## config.mk

```make
export PLATFORM = asap7
export DESIGN_NAME = respondedor_bus_datos
export DESIGN_NICKNAME = d
export VERILOG_FILES = /design/src/rtl/respondedor_bus_datos.sv
export SDC_FILE = /design/constraint.sdc
export NUM_CORES = 2
export LEC_CHECK = 0
export BUFFER_PORTS_ARGS = -buffer_cell BUFx2_ASAP7_75t_R
export CAP_MARGIN = 20
export CELL_PAD_IN_SITES_DETAIL_PLACEMENT = 1
export CELL_PAD_IN_SITES_GLOBAL_PLACEMENT = 1
export CORE_ASPECT_RATIO = 1.5
export CORE_MARGIN = 2.5
export CORE_UTILIZATION = 30
export CORNER = WC
export CTS_CLUSTER_SIZE = 10
export DETAILED_ROUTE_END_ITERATION = 7
export GPL_ROUTABILITY_DRIVEN = 1
export GPL_TIMING_DRIVEN = 0
export HOLD_SLACK_MARGIN = 2.0
export PLACE_DENSITY_LB_ADDON = 0.2
export SLEW_MARGIN = 20
export SYNTH_ARGS = -nofsm -noshare
export SYNTH_HDL_FRONTEND = slang
export SYNTH_SLANG_ARGS = --single-unit
```

## constraint.sdc

```tcl
# times in ps, capacitances in fF
create_clock -name clk -period 1020 [get_ports clk]
set_input_delay 204 -clock clk [delete_from_list [all_inputs] [get_ports clk]]
set_output_delay 204 -clock clk [all_outputs]
set_load 2 [all_outputs]
```

## src/rtl/respondedor_bus_datos.sv

```systemverilog
// Data-side bus responder for the single-cycle core: word RAM plus an I/O page
// with LEDs, a sticky button latch and a prescaled timer with compare flag.
module respondedor_bus_datos #(
  parameter int          PALABRAS = 128,
  parameter logic [31:0] BASE_IO  = 32'h0000_1000,
  parameter int          PRESC    = 4,
  parameter int          NBOTONES = 4
) (
  input  logic                clk,
  input  logic                rst,
  input  logic                memWr,
  input  logic                memRd,
  input  logic [31:0]         direc,
  input  logic [31:0]         datoEscr,
  input  logic [NBOTONES-1:0] botones,
  output logic [31:0]         datoLect,
  output logic [7:0]          leds,
  output logic                irqTimer
);

  localparam int          AW          = (PALABRAS > 1) ? $clog2(PALABRAS) : 1;
  localparam int          PW          = (PRESC > 1) ? $clog2(PRESC) : 1;
  localparam logic [31:0] RAM_BYTES   = 32'(PALABRAS * 4);
  localparam logic [PW-1:0] PRESC_MAX = PW'(PRESC - 1);
  localparam logic [29:0] A_BOTONES   = BASE_IO[31:2] + 30'd0;
  localparam logic [29:0] A_TIMER     = BASE_IO[31:2] + 30'd1;
  localparam logic [29:0] A_CMP       = BASE_IO[31:2] + 30'd2;
  localparam logic [29:0] A_STATUS    = BASE_IO[31:2] + 30'd3;
  localparam logic [29:0] A_LEDS      = BASE_IO[31:2] + 30'd4;

  logic [31:0]         mem_q [PALABRAS];
  logic [NBOTONES-1:0] sync1_q, sync2_q, sync3_q, latch_q, latch_d;
  logic [PW-1:0]       presc_q, presc_d;
  logic [31:0]         timer_q, timer_d, cmp_q, cmp_d;
  logic                status_q, status_d;
  logic [7:0]          leds_q, leds_d;

  logic          in_ram_s, sel_bot_s, sel_tim_s, sel_cmp_s, sel_sta_s, sel_led_s;
  logic          tick_s, match_s;
  logic [AW-1:0] ram_idx_s;
  logic [NBOTONES-1:0] rise_s;
  logic [31:0]   rd_s;

  assign in_ram_s  = (direc < RAM_BYTES);
  assign ram_idx_s = direc[AW+1:2];
  assign sel_bot_s = (direc[31:2] == A_BOTONES);
  assign sel_tim_s = (direc[31:2] == A_TIMER);
  assign sel_cmp_s = (direc[31:2] == A_CMP);
  assign sel_sta_s = (direc[31:2] == A_STATUS);
  assign sel_led_s = (direc[31:2] == A_LEDS);

  assign rise_s  = sync2_q & ~sync3_q;
  assign tick_s  = (presc_q == PRESC_MAX);
  // A TIMER store suppresses tick processing, including the compare match.
  assign match_s = tick_s & ~(memWr & sel_tim_s) & (timer_q == cmp_q);

  // RAM write port; contents survive reset, stores during reset are dropped
  always_ff @(posedge clk) begin
    if (memWr && !rst && in_ram_s) begin
      mem_q[ram_idx_s] <= datoEscr;
    end
  end

  // Same-cycle read mux; narrow fields zero-extend, unmapped reads give zero
  always_comb begin
    rd_s = 32'h0000_0000;
    if (in_ram_s) begin
      rd_s = mem_q[ram_idx_s];
    end else if (sel_bot_s) begin
      rd_s = 32'(latch_q);
    end else if (sel_tim_s) begin
      rd_s = timer_q;
    end else if (sel_cmp_s) begin
      rd_s = cmp_q;
    end else if (sel_sta_s) begin
      rd_s = {31'd0, status_q};
    end else if (sel_led_s) begin
      rd_s = {24'd0, leds_q};
    end else begin
      rd_s = 32'h0000_0000;
    end
  end

  // Next-state logic for the I/O page registers
  always_comb begin
    latch_d  = ((memRd && sel_bot_s) ? {NBOTONES{1'b0}} : latch_q) | rise_s;
    cmp_d    = (memWr && sel_cmp_s) ? datoEscr : cmp_q;
    leds_d   = (memWr && sel_led_s) ? datoEscr[7:0] : leds_q;
    timer_d  = timer_q;
    presc_d  = presc_q;
    status_d = status_q;
    if (memWr && sel_tim_s) begin
      timer_d = datoEscr;
      presc_d = {PW{1'b0}};
    end else begin
      presc_d = tick_s ? {PW{1'b0}} : presc_q + {{(PW-1){1'b0}}, 1'b1};
      if (match_s) begin
        timer_d = 32'h0000_0000;
      end else if (tick_s) begin
        timer_d = timer_q + 32'd1;
      end else begin
        timer_d = timer_q;
      end
    end
    // Match-set wins over a coincident write-one-to-clear.
    if (match_s) begin
      status_d = 1'b1;
    end else if (memWr && sel_sta_s && datoEscr[0]) begin
      status_d = 1'b0;
    end else begin
      status_d = status_q;
    end
  end

  // State registers with asynchronous reset
  always_ff @(posedge clk or posedge rst) begin
    if (rst) begin
      sync1_q  <= {NBOTONES{1'b0}};
      sync2_q  <= {NBOTONES{1'b0}};
      sync3_q  <= {NBOTONES{1'b0}};
      latch_q  <= {NBOTONES{1'b0}};
      presc_q  <= {PW{1'b0}};
      timer_q  <= 32'h0000_0000;
      cmp_q    <= 32'hFFFF_FFFF;
      status_q <= 1'b0;
      leds_q   <= 8'h00;
    end else begin
      sync1_q  <= botones;
      sync2_q  <= sync1_q;
      sync3_q  <= sync2_q;
      latch_q  <= latch_d;
      presc_q  <= presc_d;
      timer_q  <= timer_d;
      cmp_q    <= cmp_d;
      status_q <= status_d;
      leds_q   <= leds_d;
    end
  end

  assign datoLect = rd_s;
  assign leds     = leds_q;
  assign irqTimer = status_q;

endmodule

```

## Word level (Yosys, flattened, before mapping)

Memory sizes are Yosys's and may differ from the RTL's.
Index checks and enable logic that the tools add are counted.

| word-level totals | value |
|---|---|
| memories kept | 1 |
| input port bits | 72 |
| logic and storage cells | 54 |
| bits in registers | 91 |
| output and inout port bits | 41 |
| memory bits (writable) | 4,096 |

Memories:

| name | depth | bits a word | read ports | clocked after Yosys merged registers in | wr ports | line | source |
|---|---|---|---|---|---|---|---|
| mem_q | 128 | 32 | 1 | 0 | 1 | 31 | `logic [31:0] mem_q [PALABRAS];` |

| cells by class | value |
|---|---|
| $add $sub $neg | 2 |
| mux-type cells | 16 |
| equality and inequality tests | 7 |
| reductions and logical operators | 11 |
| bitwise operators | 7 |
| magnitude comparators | 1 |

Operators with widths:

| kind | count |
|---|---|
| 32-bit 2-to-1 mux | 7 |
| 30-bit by 11-bit equality test with 1-bit output, second input constant | 5 |
| 32-bit by 1-bit adder with 32-bit output, second input constant | 1 |
| 32-bit equality test | 1 |
| 32-bit by 10-bit less-than comparator with 1-bit output, second input constant | 1 |
| 8-bit 2-to-1 mux | 2 |
| 1-bit logical AND | 8 |
| 4-bit bitwise AND | 1 |
| 1-bit 2-to-1 mux | 4 |
| 2-bit 2-to-1 mux | 2 |
| 4-bit 2-to-1 mux | 1 |
| 4-bit NOT | 1 |
| 4-bit OR | 1 |
| 1-bit bitwise AND | 3 |
| 3-bit nonzero test | 1 |
| 2-bit by 1-bit adder with 2-bit output, second input constant | 1 |
| 2-bit equality test, second input constant | 1 |
| 2-bit nonzero test | 1 |
| 1-bit logical NOT | 1 |
| 1-bit NOT | 1 |

## Logic depth before layout (Yosys ltp)

| logic depth | value |
|---|---|
| word-level depth | 7 |
| mapped depth | 13 |

## Worst setup path after synthesis

No wires, ideal clock.

| timing | value |
|---|---|
| kind | input port to output port |
| from | input port direc[3] |
| to | output port datoLect[1] |
| setup slack | 117.5 ps |
| required time | 816.0 ps |
| path buffers | 4 |
| data arrival time | 698.5 ps |
| stages | 12 |
| cell sequence | BUFx3 -> INVx2 -> OR3x1 -> BUFx3 -> BUFx3 -> BUFx2 -> OA222x2 -> OA21x2 -> OAI21x1 -> AO222x2 -> OA21x2 -> OR4x1 |

| between the ends | value |
|---|---|
| word-level cells in the longest chain between the ends | 7 |
| elaborated cells on any way between the ends | 13 |
| those cells by class | 1 x order compare; 5 x eq/ne; 6 x mux; 1 x memory |

RTL lines:

| item | line | source |
|---|---|---|
| start, declared | 13 | `input logic [31:0] direc,` |
| 30-bit by 11-bit equality test with 1-bit output | 50 | `assign sel_led_s = (direc[31:2] == A_LEDS);` |
| 8-bit 2-to-1 mux | 77 | `end else if (sel_led_s) begin` |
| 8-bit 2-to-1 mux | 75 | `end else if (sel_sta_s) begin` |
| 32-bit 2-to-1 mux | 73 | `end else if (sel_cmp_s) begin` |
| 32-bit 2-to-1 mux | 71 | `end else if (sel_tim_s) begin` |
| 32-bit 2-to-1 mux | 69 | `end else if (sel_bot_s) begin` |
| 32-bit 2-to-1 mux (*) | 67 | `if (in_ram_s) begin` |
| end, declared | 16 | `output logic [31:0] datoLect,` |

Every way passes the cells marked *; elsewhere a longest branch is shown, timed or not.

## Final worst setup path

| timing | value |
|---|---|
| from | input port direc[4] |
| to | output port datoLect[21] |

| between the ends | value |
|---|---|
| word-level cells in the longest chain between the ends | 5 |
| elaborated cells on any way between the ends | 9 |
| those cells by class | 1 x order compare; 3 x eq/ne; 4 x mux; 1 x memory |

RTL lines:

| item | line |
|---|---|
| parallel branches: the longest is 4 deep, another holds 32-bit by 10-bit less-than comparator with 1-bit output | n/a |
| 32-bit 2-to-1 mux (*) | 67 |

Every way passes the cells marked *.

==> flow_summary_export.csv <==
group,metric,value,unit
logic_synthesis,yosysUniqueCellTypes,51,
die,die_w,81.9,microns
logic_synthesis,synth_comb_area_leader,"compound AO/OA/AOI/OAI gates",
critical_path,worst-setup-path-type,"in2out",
route,viasPerCell,11.5,
logic_synthesis,postSynthAreaPerCell,0.142,sq um
final_layout,stdcell_count,22045,
clocking,cts_max_level,5,
global_routing,grt_pass1_wl,235000,microns
sta,rsz0062_at_grt,"yes",
min_path,hold_class,"in2reg",
power_and_ir_drop,ir_drop,0.00215,V
die,die_y,120,microns
final_layout,finish.instance_area,0.00321,sq mm
sta,max_freq,0.778,GHz
final_layout,syn2layout_area_growth,20.5,%
min_path,min-delay-start,"datoEscr[25]",
clocking,cts_tree,"built",
logic_synthesis,yosys_most_used_dff,"DFFHQNx1",
clocking,cts-root-buf,"BUFx24",
clocking,clkTransAtPathRegs,19,ps
final_layout,antenna_cells,0,
sta,hold_violations,0,
die,io_pins,113,
logic_synthesis,synth.ff_latch_count,4187,
sta,finalSetupViolations,32,
sta,finClkSkew,16.2,ps
clocking,clock_latency,238,ps
logic_synthesis,synthArstFlopShare,2.17,%
critical_path,r2r-start,"timer_q[14]",
route,drtAntennaViolNets,0,
place,numPortBuffers,84,
sta,finalCritPeriodShare,126,%
sta,slew_viol_final,0,
die,row_count,426,
logic_synthesis,syn_area,0.00266,sq mm
critical_path,worstSetupStartpointType,"primary input",
global_routing,grt_use_total,23.4,%
logic_synthesis,synthAdderAreaFrac,0,%
final_layout,drive_gt1_share,44.9,%
route,routed_wl,203000,microns
power_and_ir_drop,power_density,3240,mW/mm^2
final_layout,n_fill_cell,45698,
place,dp.cells,21248,
critical_path,critPathMaxFanout,6,
clocking,cts_buffers,472,
power_and_ir_drop,total_power,10400,uW
logic_synthesis,synthSimpleGateAreaFrac,17.5,%
run_status,status,"finished with violations",
logic_synthesis,synth_compound_area_share,30.1,%
route,vias,253900,
route,drc,0,
flow_run,maxCapViolations,0,
clocking,clock-sinks,4187,
global_routing,grt-ovfl-total,0,
critical_path,crit_required,816,ps
sta,setup_slack,-266,ps
logic_synthesis,ys_seq_area_share,46.2,%
critical_path,end_kind,"primary output",
run_status,violations,"setup timing",
die,start_util,30.1,%
place,pre_cts_ws,-516,ps
critical_path,startpoint,"direc[4]",
final_layout,utilization,36.3,%
place,place_congestion,0.759,
sta,finalCriticalPeriod,1286,ps
power_and_ir_drop,p_leak,49.1,uW
die,core,0.00884,sq mm
global_routing,grt_max_degree,44,
global_routing,grt_pass1_vias,180346,
logic_synthesis,synth_xor_area_share,0.188,%
route,wl_per_cell,9.19,microns
place,hpwlAfterDp,160000,microns
place,dpl_cell_area,0.00292,sq mm
logic_synthesis,synth_cells,18722,
sta,slew_headroom,5.19,%
final_layout,finalNetCount,20596,
die,die_area,0.00986,sq mm
critical_path,worstPathArrival,1082,ps
route,firstDrtPassIters,6,
route,drt_iter0_markers,5593,
clocking,clockBufferDepth,5,
logic_synthesis,yosys_warnings,1,
sta,tightestPinTransition,303,ps
[sequential cells by signal (all words and copies together), names as in the netlist]
register	count
sync1_q	4
latch_q	4
timer_q	32
mem_q	4096
sync2_q	4
sync3_q	4
presc_q	2
irqTimer	1
cmp_q	32
leds	8
[routing by layer]
layer | wire [microns] | share of wire [%] | GRT usage, % | up-vias
M1 | - | - | - | 68261
M2 | 51300 | 25 | 37.4 | 148882
M3 | 85400 | 42 | 42.5 | 28980
M4 | 34600 | 17 | 15.9 | 7260
M5 | 30600 | 15 | 21.1 | 451
M6 | 502 | 0.25 | 0.146 | 66
M7 | 237 | 0.12 | 0.134 | -
[worst max-delay path, cell delays in order]
cell and delay [ps]:
BUFx12f 20, BUFx12f 32, NAND2x2 14, BUFx6f 31, BUFx12f 36, BUFx12f 29
BUFx12f 28, BUFx12f 47, BUFx4f 37, BUFx16f 32, BUFx12f 54, OR3x1 50
OA211x2 54, AO21x2 55, AO31x2 47, AOI21x1 72, OR4x1 71, BUFx3 44
[through the flow]
stage,TNS (ps),hold WS [ps]
5_1_grt,-6074,32.6
2_1_floorplan,0,67.2
3_5_place_dp,-49733,69.2
3_3_place_gp,-573850,69.6
6_report,-7398,42.9
4_1_cts,-5998,2.29
[cell type report]
class | instances | area [sq um] | share of cell area [%]
clock inverters | 10 | 3.32 | 0.104
repair buffers | 1244 | 245 | 7.63
multi-input cells | 12221 | 1270 | 39.7
well taps | 1494 | 43.6 | 1.36
clock buffers | 491 | 209 | 6.52
plain buffers | 1922 | 182 | 5.67
inverters | 385 | 17.1 | 0.532
tie cells | 91 | 3.98 | 0.124
flip-flops and latches | 4187 | 1230 | 38.3
[what timing repair did]
| item | 4_1_cts | 5_1_grt |
|---|---|---|
| setup endpoints to repair | 32 | 32 |
| gates cloned | 6 | 1 |
| setup buffers | 143 | 114 |
| hold endpoints to repair | 74 | 0 |
| pin swaps | 182 | 159 |
| gates resized for setup | 982 | 295 |
| hold buffers | 27 | 0 |
[logic make-up after synthesis]
kind of cell / Yosys count
AOI/OAI and AO/OA: 7027
xor gates and xnor gates: 31
buffers and inverters: 2313
DFF: 4187
other: 1
and+or+nand+nor: 5163
[report_power, final]
part | internal [uW] | switching [uW] | total (uW) | leakage (uW)
Combinational | 392 | 735 | 1160 | 30.7
Clock | 3690 | 1710 | 5410 | 4.76
Sequential | 3820 | 0.288 | 3830 | 13.7
[final timing paths]
kind                             endpoint  slack, ps  depth (start not counted)
max                          datoLect[21]       -266                         18
min                        mem_q[123][25]         43                          2
max reg2reg                   timer_q[30]        315                          9
min reg2reg                    sync2_q[0]         69                          1
max in group asynchronous       cmp_q[13]        642                          5
min in group asynchronous     timer_q[29]        127                          3
[layout by cell type (no fill, tap or decap), types with 81 or more instances in the layout]
master	instances
TIEHIx1	91
OA222x2	140
AND4x1	85
BUFx6f	265
BUFx2	1505
OAI22x1	811
BUFx4f	96
BUFx3	396
BUFx12f	479
NOR2x1	448
AND3x1	81
BUFx16f	133
DFFHQNx1	4096
OR4x1	179
OA211x2	212
BUFx10	167
OA21x2	3863
BUFx12	119
BUFx24	477
INVx1	381
AO21x1	856
OA22x2	717
AO221x1	92
OR2x2	118
AND2x2	197
OR3x1	108
NAND2x1	3684
DFFASRHQNx1	91
[cell usage after synthesis (115+ instances only)]
cell type / count / area, sq um
DFFHQNx1: 4096 / 1190
INVx1: 383 / 16.8
NAND2x1: 3691 / 323
OA222x2: 140 / 24.5
OA211x2: 212 / 24.7
OR2x2: 120 / 10.5
AND2x2: 204 / 17.8
BUFx2: 1705 / 124
OAI22x1: 811 / 118
BUFx3: 171 / 15.0
NOR2x1: 452 / 39.5
OR4x1: 212 / 21.6
OA22x2: 717 / 105
OR3x1: 115 / 10.1
OA21x2: 3863 / 394
AO21x1: 870 / 76.1
Note: power is estimated with default switching activity, not from simulation.
